This design was run with a modified .lib file in place of the original IHP SG13G2 PDK's. Gate delays, capacitances and power were changed (see the excerpt below), so these are not the results of the original IHP SG13G2. The PDK's .lef, .gds and wire RC files are unchanged.

<file path="src/rtl/result_collector_pkg.sv">
// rtl/result_collector_pkg.sv - shared state encoding, defaults and sum width for the result collector
package result_collector_pkg;

  // Default result word width and slots per frame
  localparam int DEFAULT_DW    = 8;
  localparam int DEFAULT_NSLOT = 4;

  // Guard bits on the sum so four full-scale words can never overflow
  localparam int SUM_GUARD = 2;

  // Collector phases: fill slots, walk them one per edge, then hold the summary
  typedef enum logic [1:0] {
    ST_COLLECT = 2'd0,
    ST_REDUCE  = 2'd1,
    ST_PRESENT = 2'd2
  } state_t;

  // Width of the frame sum for a given word width
  function automatic int sum_width(input int dw);
    return dw + SUM_GUARD;
  endfunction

endpackage

</file>
<file path="src/rtl/result_reduce_step.sv">
// rtl/result_reduce_step.sv - one signed reduce step: accumulate and track max/min
module result_reduce_step
  import result_collector_pkg::*;
#(
  parameter int DW = DEFAULT_DW,
  parameter int SW = sum_width(DEFAULT_DW)
) (
  input  logic                 first,
  input  logic signed [SW-1:0] acc_sum,
  input  logic signed [DW-1:0] acc_max,
  input  logic signed [DW-1:0] acc_min,
  input  logic signed [DW-1:0] slot_val,
  output logic signed [SW-1:0] next_sum,
  output logic signed [DW-1:0] next_max,
  output logic signed [DW-1:0] next_min
);

  logic signed [SW-1:0] slot_ext;
  logic signed [SW-1:0] base_sum;

  // Sign-extend the slot and fold it in; the first slot seeds max/min and the sum starts at zero
  always_comb begin
    slot_ext = {{(SW-DW){slot_val[DW-1]}}, slot_val};
    base_sum = first ? '0 : acc_sum;
    next_sum = base_sum + slot_ext;
    next_max = (first || (slot_val > acc_max)) ? slot_val : acc_max;
    next_min = (first || (slot_val < acc_min)) ? slot_val : acc_min;
  end

endmodule

</file>
<file path="src/rtl/result_collector.sv">
// rtl/result_collector.sv - gathers one frame of result words and presents sum/max/min
module result_collector
  import result_collector_pkg::*;
#(
  parameter int  DW    = DEFAULT_DW,
  parameter int  NSLOT = DEFAULT_NSLOT,
  localparam int AW    = $clog2(NSLOT),
  localparam int SW    = sum_width(DW)
) (
  input  logic                 clk,
  input  logic                 reset,
  input  logic                 WEB,
  input  logic [AW-1:0]        AddrB,
  input  logic signed [DW-1:0] DataInB,
  input  logic                 out_ready,
  output logic                 out_valid,
  output logic signed [SW-1:0] out_sum,
  output logic signed [DW-1:0] out_max,
  output logic signed [DW-1:0] out_min,
  output logic                 busy,
  output logic                 drop
);

  state_t               state;
  logic [NSLOT-1:0]     mask;
  logic [AW-1:0]        idx;
  logic signed [DW-1:0] slots [NSLOT];

  logic signed [SW-1:0] acc_sum;
  logic signed [DW-1:0] acc_max;
  logic signed [DW-1:0] acc_min;

  logic signed [SW-1:0] step_sum;
  logic signed [DW-1:0] step_max;
  logic signed [DW-1:0] step_min;

  logic [NSLOT-1:0]     wr_bit;
  logic [NSLOT-1:0]     mask_next;
  logic                 handshake;
  logic                 slot_we;
  logic                 last_slot;

  assign wr_bit    = {{(NSLOT-1){1'b0}}, 1'b1} << AddrB;
  assign mask_next = mask | wr_bit;
  assign handshake = (state == ST_PRESENT) && out_ready;
  assign slot_we   = WEB && ((state == ST_COLLECT) || handshake);
  assign last_slot = (idx == AW'(NSLOT - 1));

  result_reduce_step #(
    .DW (DW),
    .SW (SW)
  ) u_step (
    .first    (idx == '0),
    .acc_sum  (acc_sum),
    .acc_max  (acc_max),
    .acc_min  (acc_min),
    .slot_val (slots[idx]),
    .next_sum (step_sum),
    .next_max (step_max),
    .next_min (step_min)
  );

  // Slot register file: accepts writes while collecting and on the handshake edge
  always_ff @(posedge clk) begin
    if (!reset && slot_we) begin
      slots[AddrB] <= DataInB;
    end
  end

  // Frame FSM: fill mask, one-slot-per-edge reduction, then hold the summary until taken
  always_ff @(posedge clk) begin
    if (reset) begin
      state     <= ST_COLLECT;
      mask      <= '0;
      idx       <= '0;
      acc_sum   <= '0;
      acc_max   <= '0;
      acc_min   <= '0;
      out_valid <= 1'b0;
      out_sum   <= '0;
      out_max   <= '0;
      out_min   <= '0;
      busy      <= 1'b0;
      drop      <= 1'b0;
    end else begin
      case (state)
        ST_COLLECT: begin
          if (WEB) begin
            mask <= mask_next;
            if (&mask_next) begin
              state <= ST_REDUCE;
              idx   <= '0;
              busy  <= 1'b1;
            end
          end
        end

        ST_REDUCE: begin
          acc_sum <= step_sum;
          acc_max <= step_max;
          acc_min <= step_min;
          idx     <= idx + 1'b1;
          if (WEB) begin
            drop <= 1'b1;
          end
          if (last_slot) begin
            state     <= ST_PRESENT;
            out_valid <= 1'b1;
            out_sum   <= step_sum;
            out_max   <= step_max;
            out_min   <= step_min;
          end
        end

        ST_PRESENT: begin
          if (out_ready) begin
            state     <= ST_COLLECT;
            out_valid <= 1'b0;
            busy      <= 1'b0;
            idx       <= '0;
            mask      <= WEB ? wr_bit : '0;
          end else if (WEB) begin
            drop <= 1'b1;
          end
        end

        default: begin
          state <= ST_COLLECT;
          mask  <= '0;
          busy  <= 1'b0;
        end
      endcase
    end
  end

endmodule

</file>
<file path="config.mk">
export PLATFORM = ihp-sg13g2
export DESIGN_NAME = result_collector
export DESIGN_NICKNAME = d
export VERILOG_FILES = /design/src/rtl/result_collector_pkg.sv /design/src/rtl/result_reduce_step.sv /design/src/rtl/result_collector.sv
export SDC_FILE = /design/constraint.sdc
export NUM_CORES = 1
export LEC_CHECK = 0
export ABC_AREA = 1
export BUFFER_PORTS_ARGS = -buffer_cell sg13g2_buf_2
export CORE_MARGIN = 35
export CORE_UTILIZATION = 55
export CTS_CLUSTER_DIAMETER = 150
export DETAILED_ROUTE_END_ITERATION = 8
export LIB_FILES = /design/modified/sg13g2_stdcell_typ_1p20V_25C.lib
export PLACE_DENSITY = 0.79
export SKIP_CTS_REPAIR_TIMING = 1
export SYNTH_ARGS = -nofsm -noshare
export SYNTH_HDL_FRONTEND = slang
export SYNTH_SLANG_ARGS = --single-unit
</file>
<file path="constraint.sdc">
create_clock -name clk -period 1.9 [get_ports clk]
set_input_delay 0.19 -clock clk [delete_from_list [all_inputs] [get_ports clk]]
set_output_delay 0.19 -clock clk [all_outputs]
set_load 0.005 [all_outputs]
</file>
<file path="ihp-sg13g2_excerpts/config.mk">
# Excerpt of ihp-sg13g2/config.mk
# A value set with ?= is a default, which the design's own settings replace.
export DONT_USE_CELLS += \
sg13g2_lgcp_1 \
sg13g2_sighold \
sg13g2_slgcp_1 \
sg13g2_dfrbp_2
export MIN_ROUTING_LAYER    ?= Metal2
export MAX_ROUTING_LAYER    ?= Metal5
</file>
<file path="ihp-sg13g2_excerpts/tech.lef">
# Excerpt of ihp-sg13g2/lef/sg13g2_tech.lef
LAYER Metal2
  TYPE ROUTING ;
  DIRECTION VERTICAL ;
  PITCH 0.48 ;
  WIDTH 0.20 ;
END Metal2
LAYER Metal3
  TYPE ROUTING ;
  DIRECTION HORIZONTAL ;
  PITCH 0.42 ;
  WIDTH 0.20 ;
END Metal3
LAYER Metal4
  TYPE ROUTING ;
  DIRECTION VERTICAL ;
  PITCH 0.48 ;
  WIDTH 0.20 ;
END Metal4
LAYER Metal5
  TYPE ROUTING ;
  DIRECTION HORIZONTAL ;
  PITCH 0.42 ;
  WIDTH 0.20 ;
END Metal5
# Excerpt of ihp-sg13g2/lef/sg13g2_stdcell.lef
SITE CoreSite
  CLASS CORE ;
  SIZE 0.48 BY 3.78 ;
END CoreSite
</file>
<file path="ihp-sg13g2_excerpts/setRC.tcl">
# Excerpt of ihp-sg13g2/setRC.tcl
# kohm/um and pF/um, for estimates until the routed wires are extracted.
set_layer_rc -layer Metal2 -resistance 2.53519E-03 -capacitance 1.69121E-04
set_layer_rc -layer Metal3 -resistance 1.54329E-03 -capacitance 1.82832E-04
set_layer_rc -layer Metal4 -resistance 6.31424E-04 -capacitance 1.66454E-04
set_layer_rc -layer Metal5 -resistance 6.84051E-04 -capacitance 8.57431E-05
set_wire_rc -signal -resistance 2.07259E-03 -capacitance 1.73072E-04
set_wire_rc -clock -resistance 2.48603E-03 -capacitance 1.44812E-04
</file>
<file path="ihp-sg13g2_excerpts/modified/cells.lib">
/* modified .lib (not the original values) */
/* Excerpt of the modified library that the flow read. It holds, for a selection of cell families,
   the type with the most instances after synthesis (run 1). It also covers part of the worst setup
   path after layout (run 1). Delay tables are given for some arcs of that path, cut to the rows and
   columns near its slews and loads. Of an arc's conditions, only those that set its delay on the
   path are kept. The other tables are samples, cut to their first index points. Other cells,
   attributes and tables are omitted. */
/* /design/modified/sg13g2_stdcell_typ_1p20V_25C.lib (modified) */
library (sg13g2_stdcell_typ_1p20V_25C) {
  delay_model : table_lookup;
  capacitive_load_unit (1,pf);
  leakage_power_unit : "1pW";
  time_unit : "1ns";
  voltage_unit : "1V";
  input_threshold_pct_fall : 50;
  input_threshold_pct_rise : 50;
  nom_voltage : 1.2;
  output_threshold_pct_fall : 50;
  output_threshold_pct_rise : 50;
  slew_lower_threshold_pct_fall : 20;
  slew_lower_threshold_pct_rise : 20;
  slew_upper_threshold_pct_fall : 80;
  slew_upper_threshold_pct_rise : 80;
  power_lut_template (POWER_7x7ds1) {
    variable_1 : input_transition_time;
    variable_2 : total_output_net_capacitance;
  }
  lu_table_template (TIMING_DELAY_7x7ds1) {
    variable_1 : input_net_transition;
    variable_2 : total_output_net_capacitance;
  }
  power_lut_template (passive_POWER_7x1ds1) {
    variable_1 : input_transition_time;
  }
  cell (sg13g2_a21oi_1) {
    area : 9.072;
    cell_leakage_power : 169.426;
    pin (Y) {
      direction : "output";
      function : "!((A1*A2)+B1)";
    }
    pin (A1) {
      direction : "input";
      capacitance : 0.00316462;
      rise_capacitance : 0.00313522;
      fall_capacitance : 0.00319402;
    }
    pin (A2) {
      direction : "input";
      capacitance : 0.00320196;
      rise_capacitance : 0.00325061;
      fall_capacitance : 0.00315332;
    }
    pin (B1) {
      direction : "input";
      capacitance : 0.0030222;
      rise_capacitance : 0.00309624;
      fall_capacitance : 0.00294818;
    }
  }
  cell (sg13g2_a22oi_1) {
    area : 10.8486;
    pin (Y) {
      direction : "output";
      function : "!((A1*A2)+(B1*B2))";
      timing () {
        related_pin : "B2";
        timing_sense : negative_unate;
        timing_type : combinational;
        when : "(A1 * !A2)";
        cell_rise (TIMING_DELAY_7x7ds1) {
          index_1 ("0.0186, 0.0966");
          index_2 ("0.001, 0.0234");
          values ( \
            "0.0772253, 0.286441", \
            "0.121215, 0.342312" \
          );
        }
      }
    }
    pin (A1) {
      direction : "input";
      capacitance : 0.00325879;
      rise_capacitance : 0.0032346;
      fall_capacitance : 0.00328298;
    }
    pin (A2) {
      direction : "input";
      capacitance : 0.00325047;
      rise_capacitance : 0.00330441;
      fall_capacitance : 0.00319655;
    }
    pin (B1) {
      direction : "input";
      capacitance : 0.00318976;
      rise_capacitance : 0.0033338;
      fall_capacitance : 0.00304573;
    }
    pin (B2) {
      direction : "input";
      capacitance : 0.00316616;
      rise_capacitance : 0.00323273;
      fall_capacitance : 0.0030996;
    }
  }
  cell (sg13g2_and2_1) {
    area : 9.072;
    pin (X) {
      direction : "output";
      function : "(A*B)";
      timing () {
        related_pin : "A";
        timing_sense : positive_unate;
        timing_type : combinational;
        cell_fall (TIMING_DELAY_7x7ds1) {
          index_1 ("0.0186, 0.0966, 0.174");
          index_2 ("0.001, 0.0234");
          values ( \
            "0.0563805, 0.112298", \
            "0.0899375, 0.147249", \
            "0.110853, 0.169767" \
          );
        }
      }
    }
    pin (A) {
      direction : "input";
      capacitance : 0.00239001;
      rise_capacitance : 0.00239171;
      fall_capacitance : 0.0023883;
    }
    pin (B) {
      direction : "input";
      capacitance : 0.00238395;
      rise_capacitance : 0.00243413;
      fall_capacitance : 0.00233378;
    }
  }
  cell (sg13g2_and3_1) {
    area : 12.7008;
    cell_leakage_power : 165.728;
    pin (X) {
      direction : "output";
      function : "(A*B*C)";
    }
    pin (A) {
      direction : "input";
      capacitance : 0.00238358;
      rise_capacitance : 0.00237688;
      fall_capacitance : 0.00239026;
    }
    pin (B) {
      direction : "input";
      capacitance : 0.00236355;
      rise_capacitance : 0.00240314;
      fall_capacitance : 0.00232395;
    }
    pin (C) {
      direction : "input";
      capacitance : 0.00237113;
      rise_capacitance : 0.00242201;
      fall_capacitance : 0.00232025;
    }
  }
  cell (sg13g2_buf_1) {
    area : 7.2576;
    cell_leakage_power : 126.865;
    pin (X) {
      direction : "output";
      function : "A";
      timing () {
        related_pin : "A";
        timing_sense : positive_unate;
        timing_type : combinational;
        cell_rise (TIMING_DELAY_7x7ds1) {
          index_1 ("0.0186, 0.0966");
          index_2 ("0.001, 0.0234, 0.039");
          values ( \
            "0.0705753, 0.163747, 0.225625", \
            "0.117824, 0.211904, 0.273882" \
          );
        }
      }
    }
    pin (A) {
      direction : "input";
      capacitance : 0.00203705;
      rise_capacitance : 0.00206346;
      fall_capacitance : 0.00201065;
    }
  }
  cell (sg13g2_dfrbpq_1) {
    area : 48.9888;
    cell_leakage_power : 602.409;
    pin (Q) {
      direction : "output";
      function : "IQ";
      timing () {
        related_pin : "CLK";
        timing_sense : non_unate;
        timing_type : rising_edge;
        cell_rise (TIMING_DELAY_7x7ds1) {
          index_1 ("0.0186, 0.0966");
          index_2 ("0.001, 0.0234, 0.039");
          values ( \
            "0.214147, 0.303532, 0.362875", \
            "0.26562, 0.355792, 0.415294" \
          );
        }
      }
    }
    pin (CLK) {
      direction : "input";
      capacitance : 0.0026035;
      rise_capacitance : 0.00279119;
      fall_capacitance : 0.00238453;
      internal_power () {
        rise_power (passive_POWER_7x1ds1) {
          index_1 ("0.0186, 0.0966, 0.174");
          values ( \
            "0.00751182, 0.00724914, 0.00726709" \
          );
        }
      }
    }
    pin (D) {
      direction : "input";
      capacitance : 0.00133444;
      rise_capacitance : 0.00132496;
      fall_capacitance : 0.00134394;
    }
    pin (RESET_B) {
      direction : "input";
      capacitance : 0.00478146;
      rise_capacitance : 0.00479079;
      fall_capacitance : 0.00477368;
    }
    ff (IQ,IQN) {
      clear : "RESET_B'";
      clocked_on : "CLK";
      next_state : "D";
    }
  }
  cell (sg13g2_inv_1) {
    area : 5.4432;
    cell_leakage_power : 71.1936;
    pin (Y) {
      direction : "output";
      function : "!(A)";
    }
    pin (A) {
      direction : "input";
      capacitance : 0.00263805;
      rise_capacitance : 0.00268566;
      fall_capacitance : 0.00259045;
    }
  }
  cell (sg13g2_inv_2) {
    area : 7.2576;
    pin (Y) {
      direction : "output";
      function : "!(A)";
      timing () {
        related_pin : "A";
        timing_sense : negative_unate;
        timing_type : combinational;
        cell_fall (TIMING_DELAY_7x7ds1) {
          index_1 ("0.0966, 0.174");
          index_2 ("0.001, 0.0468");
          values ( \
            "0.0544068, 0.186426", \
            "0.0683099, 0.240392" \
          );
        }
      }
    }
    pin (A) {
      direction : "input";
      capacitance : 0.00522089;
      rise_capacitance : 0.00531429;
      fall_capacitance : 0.00512748;
    }
  }
  cell (sg13g2_mux2_1) {
    area : 18.144;
    cell_leakage_power : 266.046;
    pin (X) {
      direction : "output";
      function : "(!S*A0)+(S*A1)";
      timing () {
        related_pin : "A0";
        timing_sense : positive_unate;
        timing_type : combinational;
        cell_rise (TIMING_DELAY_7x7ds1) {
          index_1 ("0.0186, 0.0966, 0.174");
          index_2 ("0.001, 0.0234");
          values ( \
            "0.074652, 0.141382", \
            "0.108209, 0.175254", \
            "0.131045, 0.198933" \
          );
        }
      }
    }
    pin (A0) {
      direction : "input";
      capacitance : 0.00308641;
      rise_capacitance : 0.00313354;
      fall_capacitance : 0.00303927;
    }
    pin (A1) {
      direction : "input";
      capacitance : 0.00320192;
      rise_capacitance : 0.00324886;
      fall_capacitance : 0.00315498;
    }
    pin (S) {
      direction : "input";
      capacitance : 0.00560584;
      rise_capacitance : 0.00565721;
      fall_capacitance : 0.00555447;
    }
  }
  cell (sg13g2_nand2_1) {
    area : 7.2576;
    cell_leakage_power : 95.8698;
    pin (Y) {
      direction : "output";
      function : "!(A*B)";
    }
    pin (A) {
      direction : "input";
      capacitance : 0.00213559;
      rise_capacitance : 0.00216645;
      fall_capacitance : 0.00210472;
    }
    pin (B) {
      direction : "input";
      capacitance : 0.00220381;
      rise_capacitance : 0.00229106;
      fall_capacitance : 0.00211655;
    }
  }
  cell (sg13g2_nand2_2) {
    area : 10.8864;
    pin (Y) {
      direction : "output";
      function : "!(A*B)";
      timing () {
        related_pin : "A";
        timing_sense : negative_unate;
        timing_type : combinational;
        cell_rise (TIMING_DELAY_7x7ds1) {
          index_1 ("0.0186, 0.0966");
          index_2 ("0.001, 0.0468");
          values ( \
            "0.0220804, 0.0936285", \
            "0.0420897, 0.1397" \
          );
        }
      }
    }
    pin (A) {
      direction : "input";
      capacitance : 0.0041378;
      rise_capacitance : 0.00420632;
      fall_capacitance : 0.00406928;
    }
    pin (B) {
      direction : "input";
      capacitance : 0.00422772;
      rise_capacitance : 0.00440471;
      fall_capacitance : 0.00405072;
    }
  }
  cell (sg13g2_nor2_1) {
    area : 7.2576;
    cell_leakage_power : 93.7036;
    pin (Y) {
      direction : "output";
      function : "!(A+B)";
      timing () {
        related_pin : "B";
        timing_sense : negative_unate;
        timing_type : combinational;
        cell_fall (TIMING_DELAY_7x7ds1) {
          index_1 ("0.0966, 0.174");
          index_2 ("0.001, 0.0234");
          values ( \
            "0.0427645, 0.118583", \
            "0.0539982, 0.152615" \
          );
        }
      }
      internal_power () {
        related_pin : "B";
        rise_power (POWER_7x7ds1) {
          index_1 ("0.0186, 0.0966, 0.174");
          index_2 ("0.001, 0.0234, 0.039");
          values ( \
            "0.00150292, 0.00178403, 0.00178571", \
            "0.00144679, 0.0016136, 0.0016375", \
            "0.00155047, 0.00159872, 0.00161153" \
          );
        }
      }
    }
    pin (A) {
      direction : "input";
      capacitance : 0.00243254;
      rise_capacitance : 0.00240974;
      fall_capacitance : 0.00245534;
    }
    pin (B) {
      direction : "input";
      capacitance : 0.00233525;
      rise_capacitance : 0.00239422;
      fall_capacitance : 0.00227627;
    }
  }
  cell (sg13g2_o21ai_1) {
    area : 9.072;
    cell_leakage_power : 101.312;
    pin (Y) {
      direction : "output";
      function : "!((A1+A2)*B1)";
      timing () {
        related_pin : "B1";
        timing_sense : negative_unate;
        timing_type : combinational;
        when : "(!A1 * A2)";
        cell_rise (TIMING_DELAY_7x7ds1) {
          index_1 ("0.0186, 0.0966");
          index_2 ("0.001, 0.0234, 0.039");
          values ( \
            "0.0225417, 0.0893222, 0.13429", \
            "0.0429931, 0.12664, 0.172586" \
          );
        }
      }
      internal_power () {
        related_pin : "B1";
        rise_power (POWER_7x7ds1) {
          index_1 ("0.0186, 0.0966, 0.174");
          index_2 ("0.001, 0.0234");
          values ( \
            "0.00110473, 0.00143974", \
            "0.00100468, 0.00128577", \
            "0.00110141, 0.00119141" \
          );
        }
      }
    }
    pin (A1) {
      direction : "input";
      capacitance : 0.00296696;
      rise_capacitance : 0.00304848;
      fall_capacitance : 0.00288545;
    }
    pin (A2) {
      direction : "input";
      capacitance : 0.00293973;
      rise_capacitance : 0.00310424;
      fall_capacitance : 0.00277522;
    }
    pin (B1) {
      direction : "input";
      capacitance : 0.00282447;
      rise_capacitance : 0.00290367;
      fall_capacitance : 0.00274528;
    }
  }
  cell (sg13g2_tiehi) {
    area : 7.2576;
    cell_leakage_power : 73.7439;
    pin (L_HI) {
      direction : "output";
      function : "1";
    }
  }
  cell (sg13g2_xnor2_1) {
    area : 14.5152;
    cell_leakage_power : 155.814;
    pin (Y) {
      direction : "output";
      function : "!(A^B)";
      timing () {
        related_pin : "A";
        timing_sense : non_unate;
        timing_type : combinational;
        cell_rise (TIMING_DELAY_7x7ds1) {
          index_1 ("0.0186, 0.0966");
          index_2 ("0.001, 0.0234, 0.039");
          values ( \
            "0.0478686, 0.164045, 0.243185", \
            "0.0721053, 0.192353, 0.271814" \
          );
        }
      }
    }
    pin (A) {
      direction : "input";
      capacitance : 0.00416012;
      rise_capacitance : 0.00418469;
      fall_capacitance : 0.00413556;
    }
    pin (B) {
      direction : "input";
      capacitance : 0.00376535;
      rise_capacitance : 0.00378111;
      fall_capacitance : 0.00374959;
    }
  }
}
</file>
(results with the modified .lib)
# Use of the excerpt's cells after synthesis (run 1)
[synth_cell_usage]
columns = ["cell_type", "n", "total_area_um2"]
rows = [
  ["nor2_1", 106, 769.3],
  ["dfrbpq_1", 97, 4751.9],
  ["o21ai_1", 80, 725.8],
  ["a21oi_1", 56, 508.0],
  ["nand2_1", 48, 348.4],
  ["inv_1", 46, 250.4],
  ["buf_1", 15, 108.9],
  ["nand2_2", 10, 108.9],
  ["inv_2", 10, 72.6],
  ["a22oi_1", 9, 97.6],
  ["xnor2_1", 8, 116.1],
  ["and3_1", 3, 38.1],
  ["and2_1", 2, 18.1],
  ["mux2_1", 1, 18.1],
  ["tiehi", 1, 7.3],
  ["other types (20)", 140, 1562.2],
  ["all cells", 632, 9501.7],
]

# Slew, load and delay along the final worst setup path (run 1)
# With extracted wires. A load is pins plus wire; the timer also models wire resistance, so a delay can differ from the table's value at that load.
[layout_launch]
path_type = "register -> register"
launch_clock_arrival_ns = 0.4843
[layout_arcs]
columns = ["cell_type", "pins", "edges", "input_wire_delay_ns", "in_slew_ns", "fanout", "load_cap_pF", "arc_delay_ns"]
rows = [
  ["dfrbpq_1", "CLK -> Q", "rise -> rise", 0.0000, 0.0556, 1, 0.0119, 0.2822],
  ["buf_8", "A -> X", "rise -> rise", 0.0001, 0.0786, 5, 0.0827, 0.1662],
  ["inv_16", "A -> Y", "rise -> fall", 0.0005, 0.0771, 8, 0.0406, 0.0620],
  ["buf_1", "A -> X", "fall -> fall", 0.0000, 0.0391, 1, 0.0057, 0.1035],
  ["o21ai_1", "A1 -> Y", "fall -> rise", 0.0001, 0.0392, 1, 0.0114, 0.1268],
  ["a21oi_2", "B1 -> Y", "rise -> fall", 0.0002, 0.1265, 1, 0.0080, 0.0902],
  ["nor2_2", "A -> Y", "fall -> rise", 0.0001, 0.0806, 5, 0.0297, 0.1472],
  ["inv_2", "A -> Y", "rise -> fall", 0.0007, 0.1361, 3, 0.0107, 0.0936],
  ["a22oi_1", "B2 -> Y", "fall -> rise", 0.0001, 0.0640, 1, 0.0038, 0.1295],
  ["nand2_1", "B -> Y", "rise -> fall", 0.0000, 0.1277, 1, 0.0032, 0.0828],
  ["nand2_1", "A -> Y", "fall -> rise", 0.0000, 0.0461, 1, 0.0031, 0.0398],
  ["nand2_1", "A -> Y", "rise -> fall", 0.0000, 0.0516, 1, 0.0033, 0.0545],
  ["and2_1", "A -> X", "fall -> fall", 0.0000, 0.0482, 2, 0.0110, 0.0942],
  ["nand2_2", "A -> Y", "fall -> rise", 0.0001, 0.0447, 4, 0.0260, 0.0723],
  ["buf_1", "A -> X", "rise -> rise", 0.0003, 0.0770, 3, 0.0100, 0.1435],
  ["nand2_1", "A -> Y", "rise -> fall", 0.0000, 0.0715, 1, 0.0069, 0.0794],
  ["o21ai_1", "B1 -> Y", "fall -> rise", 0.0001, 0.0622, 2, 0.0140, 0.0779],
  ["nor2_1", "B -> Y", "rise -> fall", 0.0003, 0.1448, 1, 0.0039, 0.0612],
  ["nor2_1", "B -> Y", "fall -> rise", 0.0000, 0.0411, 1, 0.0043, 0.0617],
]
[layout_capture]
arrival_ns = 2.4557
t_required_ns = 2.2230
setup_slack_ns = -0.2327

(results with the modified .lib)
==> results.json, run 1 <==
{
  "multi_input_area_mm2": 0.004188,
  "violations": "max-fanout violations, negative setup slack",
  "cp_cell_sequence": "buf_8 -> inv_16 -> buf_1 -> o21ai_1 -> a21oi_2 -> nor2_2 -> inv_2 -> a22oi_1 -> nand2_1 -> nand2_1 -> nand2_1 -> and2_1 -> nand2_2 -> buf_1 -> nand2_1 -> o21ai_1 -> nor2_1 -> nor2_1",
  "p_sw_share_pct": 25.43,
  "wirelength_um": 19030,
  "drive_gt1_share_pct": 20.66,
  "combinationalPowerShare_pct": 14.7,
  "max_freq_mhz": 468.9,
  "cts-buffers-inserted": 17,
  "grt_pass1_vias": 4608,
  "cp_common_cell": "nand2_1",
  "rsz0062_at_grt": "yes",
  "yosys.area.top_type": "dfrbpq_1",
  "wire_per_inst_um": 21.72,
  "ys_types": 35,
  "drt_iter0_markers": 320,
  "rows": 34,
  "layout_setup_ws_ns": -0.2327,
  "clock_skew_ns": 0.006906,
  "outcome": "complete, but fails checks",
  "ys.flop_type": "dfrbpq_1",
  "ys_warn_count": 1,
  "slew_violations": 0,
  "clk_latency_ns": 0.49,
  "antenna_found_initial": 0,
  "crit_path_end_kind": "flop",
  "overflow": 0,
  "relSlewSlack_pct": 87.02,
  "period_needed_ns": 2.133,
  "start_util_pct": 56.42,
  "final_area_mm2": 0.01199,
  "postLayoutCoreUtil_pct": 71.20,
  "finalSetupTns_ns": -6.047,
  "synth-seq-area-share_pct": 50.01,
  "final.period_utilization_pct": 112.2,
  "grt_pass1_wl_um": 28850,
  "clk_pin_slew_ns": 0.06,
  "die_w_um": 201.4,
  "drv_fanout": 1,
  "worstPathRequired_ns": 2.22,
  "cts_sinks": 97,
  "clockRootBuffer": "buf_4",
  "cp-start-kind": "flop",
  "ant_nets": 0,
  "core_mm2": 0.01684,
  "clock_path_buffers": 2,
  "netlist_area_mm2": 0.009502,
  "h-tree-depth": 4,
  "num_antenna_cells": 0,
  "finalHoldViolCount": 0,
  "place.gp.congestion": 0.4896,
  "intPower_mw": 2.672,
  "switching_power_mw": 0.9112,
  "die_h_um": 201.4,
  "io_buffers": 42,
  "grt.total_usage_pct": 6.111,
  "die_area_mm2": 0.04058,
  "finalSetupViolCount": 39,
  "power.density_mw_per_mm2": 298.8,
  "path_max_fanout": 8,
  "critPathTopFamily": "simple AND/OR/NAND/NOR gates",
  "holdWs_ns": 0.03635,
  "area_growth_pct": 26.20,
  "drc": 0,
  "power.share.sequential_pct": 57.5,
  "synth.avg_cell_area_um2": 15.03,
  "max_slew.worst_pin.slew_ns": 0.3254,
  "ir_worst_vdd_mv": 3.474,
  "crit_buf_inv": 5,
  "leakage_nw": 457.1,
  "synthCells": 632,
  "final-seq-area_mm2": 0.004754,
  "dpl_cell_area_mm2": 0.01096,
  "arrival_ns": 2.46,
  "num_io_pins": 43,
  "fillers": 798,
  "synth_common_cells": "106 x nor2_1, 97 x dfrbpq_1, 80 x o21ai_1",
  "cp_slowest_cell": "dfrbpq_1",
  "grt_max_degree": 17,
  "yosys_register_bits": 97,
  "taps": 0,
  "tritoncts": "built",
  "dpl.hpwl_um": 14460,
  "maxCapViolCount": 0,
  "synth_area_leaders": "dfrbpq_1 50%, nor2_1 8.1%, o21ai_1 7.6%, a21oi_1 5.3%, nand2_1 3.7%",
  "first_pass_iters": 4,
  "final_net_count": 877,
  "avgViaCountPerCell": 5.613,
  "critPathKind": "flop to flop",
  "synth.most_common_cell": "nor2_1",
  "yosysTopAreaCellShare_pct": 50.01,
  "cp_slowest_stage_delay_ns": 0.28,
  "vias": 4917,
  "pwr-share-clk_pct": 27.7,
  "hp-class": "input pin to flop"
}
## tightest hold or removal path, stage by stage
cell and delay [ns]:
buf_2 0.12, a21oi_1 0.08, nor2b_2 0.09
## layout make-up
type                       count  area share, %
sequential                    97          39.64
multi-input combinational    443          34.92
clock buffer                  17          3.268
tie                           97          5.871
timing repair buffer         149          12.42
clock inverter                15         0.6809
inverter                      58          3.193
## cell usage in the layout, fill, tap and decap left out, drive strengths merged
cell type,instances
dfrbpq,97
a21oi,57
and2,2
nor2,132
buf,160
nand4,1
inv,73
xnor2,8
a22oi,9
xor2,6
tiehi,97
nand2b,2
a21o,3
nor4,4
nand3,10
nor3,33
nand3b,1
nand2,58
and3,4
mux2,1
nor2b,32
dlygate4sd3,6
o21ai,80
## metal layers
metal	part of all wire, %	track usage, %	up-vias	wire length, um
Metal1	-	-	2519	-
Metal4	6.3	0.1865	2	1195
Metal5	0.037	0	-	7
Metal3	40	9.290	206	7676
Metal2	53	15.66	2190	10150
## power by group through the flow
stage          Combinational, mW  Sequential, mW  Clock (mW)
6_report                   0.529            2.06       0.994
3_5_place_dp               0.455            2.09           0
3_3_place_gp               0.434            2.09           0
2_1_floorplan              0.313            2.07           0
4_1_cts                    0.460            2.06        1.02
5_1_grt                    0.600            2.07        1.10
## cell families (layout without fill, tap and decap cells)
logic type,after synthesis,in the layout,share of synthesized area [%]
other,1,97,0.07638
DFF,97,97,50.01
muxes,1,1,0.1910
buffers and inverters,91,239,7.925
AOI/OAI and AO/OA,149,149,14.57
xor gates and xnor gates,14,14,2.139
and+or+nand+nor,279,279,25.09
## final timing paths
path                            slack, ns  cells past startpoint               startpoint                 endpoint
worst min-delay path                 0.04                      3                    reset  out_sum[9]$_SDFFE_PP0P_
worst max-delay path                -0.23                     18                     flop  out_max[2]$_SDFFE_PP0P_
worst max register to register      -0.23                     18                     flop  out_max[2]$_SDFFE_PP0P_
worst min register to register       0.41                      2  out_max[0]$_SDFFE_PP0P_  out_max[0]$_SDFFE_PP0P_
## per-stage QoR
step / power, mW / instances / setup slack (ns)
6_report: 3.584 / 876 / -0.2327
5_1_grt: 3.769 / 876 / -0.3894
2_1_floorplan: 2.378 / 728 / 0.1328
4_1_cts: 3.539 / 853 / -0.1559
3_3_place_gp: 2.520 / 821 / -0.04364
3_5_place_dp: 2.545 / 821 / -0.1249
## flip-flops by register name (all words and copies together), names as in the netlist, 2 cells and up, named ones only
name     count
state        2
out_sum     10
slots       32
mask         4
acc_max      8
acc_sum     10
acc_min      8
out_min      8
out_max      8
idx          2
(Power assumes the default switching activity.)
==> run 2: changes to the inputs <==
--- a/config.mk
+++ b/config.mk
@@ -6,10 +6,10 @@
 export NUM_CORES = 1
 export LEC_CHECK = 0
 export ABC_AREA = 1
-export BUFFER_PORTS_ARGS = -buffer_cell sg13g2_buf_2
+export BUFFER_PORTS_ARGS = -buffer_cell sg13g2_buf_1
 export CORE_MARGIN = 35
 export CORE_UTILIZATION = 55
-export CTS_CLUSTER_DIAMETER = 150
+export CTS_CLUSTER_DIAMETER = 100
 export DETAILED_ROUTE_END_ITERATION = 8
 export LIB_FILES = /design/modified/sg13g2_stdcell_typ_1p20V_25C.lib
 export PLACE_DENSITY = 0.79
(results with the modified .lib)
==> results.json, run 2 (same netlist as run 1, synthesis figures left out) <==
{
  "outcome": "complete, but fails checks",
  "violations": "max-fanout violations, negative setup slack",
  "grt.total_usage_pct": 6.009,
  "io_buffers": 42,
  "h-tree-depth": 4,
  "worstPathRequired_ns": 2.21,
  "power.density_mw_per_mm2": 297.3,
  "cts_sinks": 97,
  "cp_common_cell": "nand2_2",
  "clk_pin_slew_ns": 0.06,
  "pwr-share-clk_pct": 27.1,
  "grt_pass1_wl_um": 28510,
  "wirelength_um": 18670,
  "clock_skew_ns": 0.007233,
  "ir_worst_vdd_mv": 2.221,
  "final.period_utilization_pct": 110.8,
  "wire_per_inst_um": 21.10,
  "largest_register_ff_count": 32,
  "overflow": 0,
  "ant_nets": 0,
  "die_w_um": 201.4,
  "max_slew.worst_pin.slew_ns": 0.3062,
  "switching_power_mw": 0.9048,
  "drc": 0,
  "drive_gt1_share_pct": 17.06,
  "avgViaCountPerCell": 5.395,
  "start_util_pct": 56.42,
  "hp-start": "reset",
  "power.share.sequential_pct": 57.5,
  "finalHoldViolCount": 0,
  "place.gp.congestion": 0.4863,
  "leakage_nw": 451.0,
  "first_pass_iters": 4,
  "cp_slowest_stage_delay_ns": 0.29,
  "arrival_ns": 2.42,
  "slew_violations": 0,
  "final_net_count": 886,
  "final_common_cell": "buf_1",
  "tritoncts": "built",
  "clockRootBuffer": "buf_4",
  "reg.largest.list": "slots: 32 flops, acc_sum: 10 flops, out_sum: 10 flops",
  "hold_depth": 4,
  "critPathKind": "flop to flop",
  "relSlewSlack_pct": 87.79,
  "fillers": 785,
  "rows": 34,
  "grt_max_degree": 17,
  "period_needed_ns": 2.106,
  "path_max_fanout": 8,
  "vias": 4775,
  "hp-class": "input pin to flop",
  "cp_slowest_cell": "dfrbpq_2",
  "rsz0062_at_grt": "yes",
  "top_register": "slots",
  "area_growth_pct": 27.17,
  "drt_iter0_markers": 248,
  "postLayoutCoreUtil_pct": 71.75,
  "core_mm2": 0.01684,
  "taps": 0,
  "die_area_mm2": 0.04058,
  "cp-start-kind": "flop",
  "cts-buffers-inserted": 17,
  "finalSetupViolCount": 40,
  "drv_fanout": 1,
  "p_sw_share_pct": 25.19,
  "crit_path_end_kind": "flop",
  "grt_pass1_vias": 4680,
  "layout_setup_ws_ns": -0.2056,
  "num_antenna_cells": 0,
  "antenna_found_initial": 0,
  "max_freq_mhz": 474.9,
  "die_h_um": 201.4,
  "combinationalPowerShare_pct": 15.4,
  "fin_total_pwr_mw": 3.592,
  "clock_path_buffers": 2,
  "cp_cell_sequence": "buf_16 -> inv_16 -> buf_8 -> o21ai_1 -> a21oi_2 -> nor2_2 -> inv_2 -> a22oi_1 -> nand2_2 -> nand2_2 -> nand2_2 -> and2_1 -> nand2_2 -> buf_2 -> nand2_2 -> o21ai_1 -> nor2_1 -> nor2_1",
  "clk_latency_ns": 0.48,
  "num_io_pins": 43,
  "dpl.hpwl_um": 14410,
  "final_cell_mix": "128 x buf_1, 97 x tiehi, 95 x dfrbpq_1",
  "maxCapViolCount": 0,
  "rr_worst_depth": 18,
  "intPower_mw": 2.687
}
run 2: path summary, 6_finish.rpt:
path	endpoint	slack [ns]
setup reg to reg	acc_max[2]$_SDFFE_PP0P_	-0.21
setup / recovery	acc_max[2]$_SDFFE_PP0P_	-0.21
hold / removal	acc_sum[1]$_SDFFE_PP0P_	0.07
hold reg to reg	mask[1]$_SDFFE_PP0P_	0.40
run 2: cell type report:
cell class                      instances  area [um^2]  area share [%]
Sequential cell                        97         4756           39.35
Timing Repair Buffer                  158         1535           12.70
Clock buffer                           17        391.9           3.243
Tie cell                               97        704.0           5.826
Clock inverter                         15        81.65          0.6757
Inverter                               58        381.0           3.153
Multi-Input combinational cell        443         4235           35.05
run 2: metal layers:
layer	track usage (%)	up-vias	routed length (um)
Metal1	-	2538	-
Metal2	15.53	2078	10320
Metal3	9.178	155	7488
Metal4	0	4	839
Metal5	0	-	24
run 2: critical path: cells and delay by family (launching register included):
kind	cells	cell delay, ns
buffers and inverters	5	0.56
AOI/OAI and AO/OA	4	0.41
and+or+nand+nor	9	0.67
DFF	1	0.29
run 2: metrics by stage:
| step | setup WS, ns | instances | cell area [um^2] | hold WS (ns) | setup TNS (ns) |
|---|---|---|---|---|---|
| 2_1_floorplan | 0.1328 | 728 | 10200 | 0.2984 | 0 |
| 3_3_place_gp | -0.03865 | 829 | 10890 | 0.3693 | -0.2533 |
| 3_5_place_dp | -0.1346 | 829 | 10890 | 0.3835 | -2.750 |
| 4_1_cts | -0.1652 | 861 | 11360 | -0.1134 | -3.500 |
| 5_1_grt | -0.3045 | 885 | 12080 | 0.04404 | -10.52 |
| 6_report | -0.2056 | 885 | 12080 | 0.07025 | -5.716 |
run 2: power groups by stage:
stage / sequential [mW] / combinational [mW] / clock, mW
after floorplan: 2.07 / 0.313 / 0
after global placement: 2.09 / 0.434 / 0
after detailed placement: 2.09 / 0.459 / 0
after CTS: 2.06 / 0.462 / 1.01
after global routing: 2.07 / 0.623 / 1.09
final: 2.07 / 0.553 / 0.974
==> run 3: changes to the inputs <==
--- a/config.mk
+++ b/config.mk
@@ -7,12 +7,14 @@
 export LEC_CHECK = 0
 export ABC_AREA = 1
 export BUFFER_PORTS_ARGS = -buffer_cell sg13g2_buf_1
+export CELL_PAD_IN_SITES_DETAIL_PLACEMENT = 0
+export CELL_PAD_IN_SITES_GLOBAL_PLACEMENT = 1
 export CORE_MARGIN = 35
-export CORE_UTILIZATION = 55
+export CORE_UTILIZATION = 48
 export CTS_CLUSTER_DIAMETER = 100
 export DETAILED_ROUTE_END_ITERATION = 8
 export LIB_FILES = /design/modified/sg13g2_stdcell_typ_1p20V_25C.lib
-export PLACE_DENSITY = 0.79
+export PLACE_DENSITY = 0.86
 export SKIP_CTS_REPAIR_TIMING = 1
 export SYNTH_ARGS = -nofsm -noshare
 export SYNTH_HDL_FRONTEND = slang
(results with the modified .lib)
==> results.json, run 3 (same netlist as run 1, synthesis figures left out) <==
{
  "intPower_mw": 3.123,
  "critPathKind": "flop to flop",
  "wirelength_um": 18520,
  "clock_skew_ns": 0.006186,
  "rows": 36,
  "postLayoutCoreUtil_pct": 63.38,
  "io_buffers": 42,
  "clockRootBuffer": "buf_8",
  "final_net_count": 875,
  "whs_endpoint": "slots[3][5]$_DFFE_PP_",
  "core_mm2": 0.01914,
  "drv_fanout": 1,
  "wire_per_inst_um": 21.19,
  "r2r_setup_slack_ns": -0.1,
  "pwr-share-clk_pct": 37.3,
  "die_h_um": 210.7,
  "final.period_utilization_pct": 105.0,
  "die_area_mm2": 0.04439,
  "area_growth_pct": 27.65,
  "place.gp.congestion": 0.4838,
  "relSlewSlack_pct": 88.85,
  "reg2reg_to": "acc_max[3]$_SDFFE_PP0P_",
  "max_slew.worst_pin.slew_ns": 0.2796,
  "grt_max_degree": 17,
  "finalSetupViolCount": 34,
  "p_sw_share_pct": 24.06,
  "power.share.sequential_pct": 50.3,
  "avgViaCountPerCell": 5.320,
  "clk_latency_ns": 0.42,
  "num_antenna_cells": 0,
  "switching_power_mw": 0.9895,
  "vias": 4650,
  "grt_pass1_vias": 4560,
  "ir_worst_vdd_mv": 8.621,
  "rsz0062_at_grt": "yes",
  "clk_pin_slew_ns": 0.05,
  "antenna_found_initial": 0,
  "h-tree-depth": 4,
  "cp_cell_sequence": "buf_8 -> inv_16 -> buf_8 -> o21ai_1 -> a21oi_2 -> nor2_2 -> inv_4 -> a22oi_1 -> nand2_1 -> nand2_1 -> nand2_1 -> and2_1 -> nand2_2 -> buf_8 -> nand2_1 -> o21ai_1 -> nor2_1 -> nor2_1",
  "start_util_pct": 49.65,
  "grt_pass1_wl_um": 28480,
  "wl_metal3_um": 7590,
  "clock_path_buffers": 2,
  "holdWs_ns": -0.006931,
  "slew_violations": 0,
  "taps": 0,
  "overflow": 0,
  "final_cell_mix": "124 x buf_1, 97 x tiehi, 95 x nor2_1",
  "layout_setup_ws_ns": -0.09501,
  "num_io_pins": 43,
  "hp-class": "input pin to flop",
  "dpl_cell_area_mm2": 0.01087,
  "cts_sinks": 97,
  "max_freq_mhz": 501.3,
  "layoutNonFillerInstCount": 874,
  "cts-buffers-inserted": 17,
  "outcome": "complete, but fails checks",
  "cp_slowest_cell": "dfrbpq_2",
  "wl_metal4_um": 703,
  "finalHoldViolCount": 1,
  "dp_cells": 823,
  "drt_iter0_markers": 209,
  "reg.largest.list": "slots: 32 flops, acc_sum: 10 flops, out_sum: 10 flops",
  "cp_common_cell": "nand2_1",
  "worstPathRequired_ns": 2.15,
  "hold_depth": 3,
  "hp-start": "DataInB[5]",
  "final_area_mm2": 0.01213,
  "largest_register_ff_count": 32,
  "crit_path_end_kind": "flop",
  "rr_worst_depth": 18,
  "tritoncts": "built",
  "grt.total_usage_pct": 5.426,
  "power.density_mw_per_mm2": 339.1,
  "leakage_nw": 622.4,
  "drc": 0,
  "drive_gt1_share_pct": 15.22,
  "ant_nets": 0,
  "period_needed_ns": 1.995,
  "final_common_cell": "buf_1",
  "maxCapViolCount": 0,
  "violations": "negative hold slack, max-fanout violations, negative setup slack",
  "die_w_um": 210.7,
  "combinationalPowerShare_pct": 12.4,
  "dpl.hpwl_um": 14390,
  "first_pass_iters": 4,
  "metal2_length_um": 10230,
  "fin_total_pwr_mw": 4.113,
  "path_max_fanout": 8,
  "cp_slowest_stage_delay_ns": 0.27,
  "top_register": "slots",
  "cp-start-kind": "flop",
  "arrival_ns": 2.25
}
-- run 3: power by group through the flow --
stage	Clock, mW	Sequential, mW	Combinational, mW
after floorplan	0	2.07	0.313
after global placement	0	2.09	0.444
after detailed placement	0	2.09	0.458
after CTS	1.57	2.07	0.464
after global routing	1.64	2.08	0.579
final	1.53	2.07	0.509
-- run 3: layer usage --
metal / vias to the layer above / track usage (%) / share of wire (%)
Metal5: - / 0 / 0
Metal1: 2512 / - / -
Metal4: 0 / 0 / 3.8
Metal2: 2031 / 14.05 / 55
Metal3: 107 / 8.246 / 41
-- run 3: critical path, delay by kind of cell (launching register included) --
family / cells / cell delay, ns
buf+inv: 5 / 0.52
simple gates: 9 / 0.66
flops: 1 / 0.27
compound gates: 4 / 0.37
-- run 3: final cells by class --
class                      count  area (um^2)
multi-input combinational    443         4168
tie                           97        704.0
inverter                      58        379.2
sequential                    97         4757
clock inverter                15        81.65
fill                        1001         7009
timing repair buffer         147         1290
clock buffer                  17        749.3
-- run 3: worst max-delay path by stage --
stage,depth (start not counted),startpoint,endpoint,slack [ns]
global placement,19,flop,out_max[3]$_SDFFE_PP0P_,-0.08
CTS,12,flop,out_min[2]$_SDFFE_PP0P_,-0.14
floorplan,15,flop,acc_min[0]$_SDFFE_PP0P_,0.13
detailed placement,12,flop,out_min[2]$_SDFFE_PP0P_,-0.13
finish,18,flop,acc_max[3]$_SDFFE_PP0P_,-0.1
global route,19,flop,acc_max[4]$_SDFFE_PP0P_,-0.25
-- run 3: through the flow --
step / setup WS (ns) / setup TNS, ns
3_3_place_gp: -0.08399 / -1.592
6_report: -0.09501 / -1.908
4_1_cts: -0.1429 / -4.123
2_1_floorplan: 0.1328 / 0
5_1_grt: -0.2515 / -7.465
3_5_place_dp: -0.1272 / -2.997
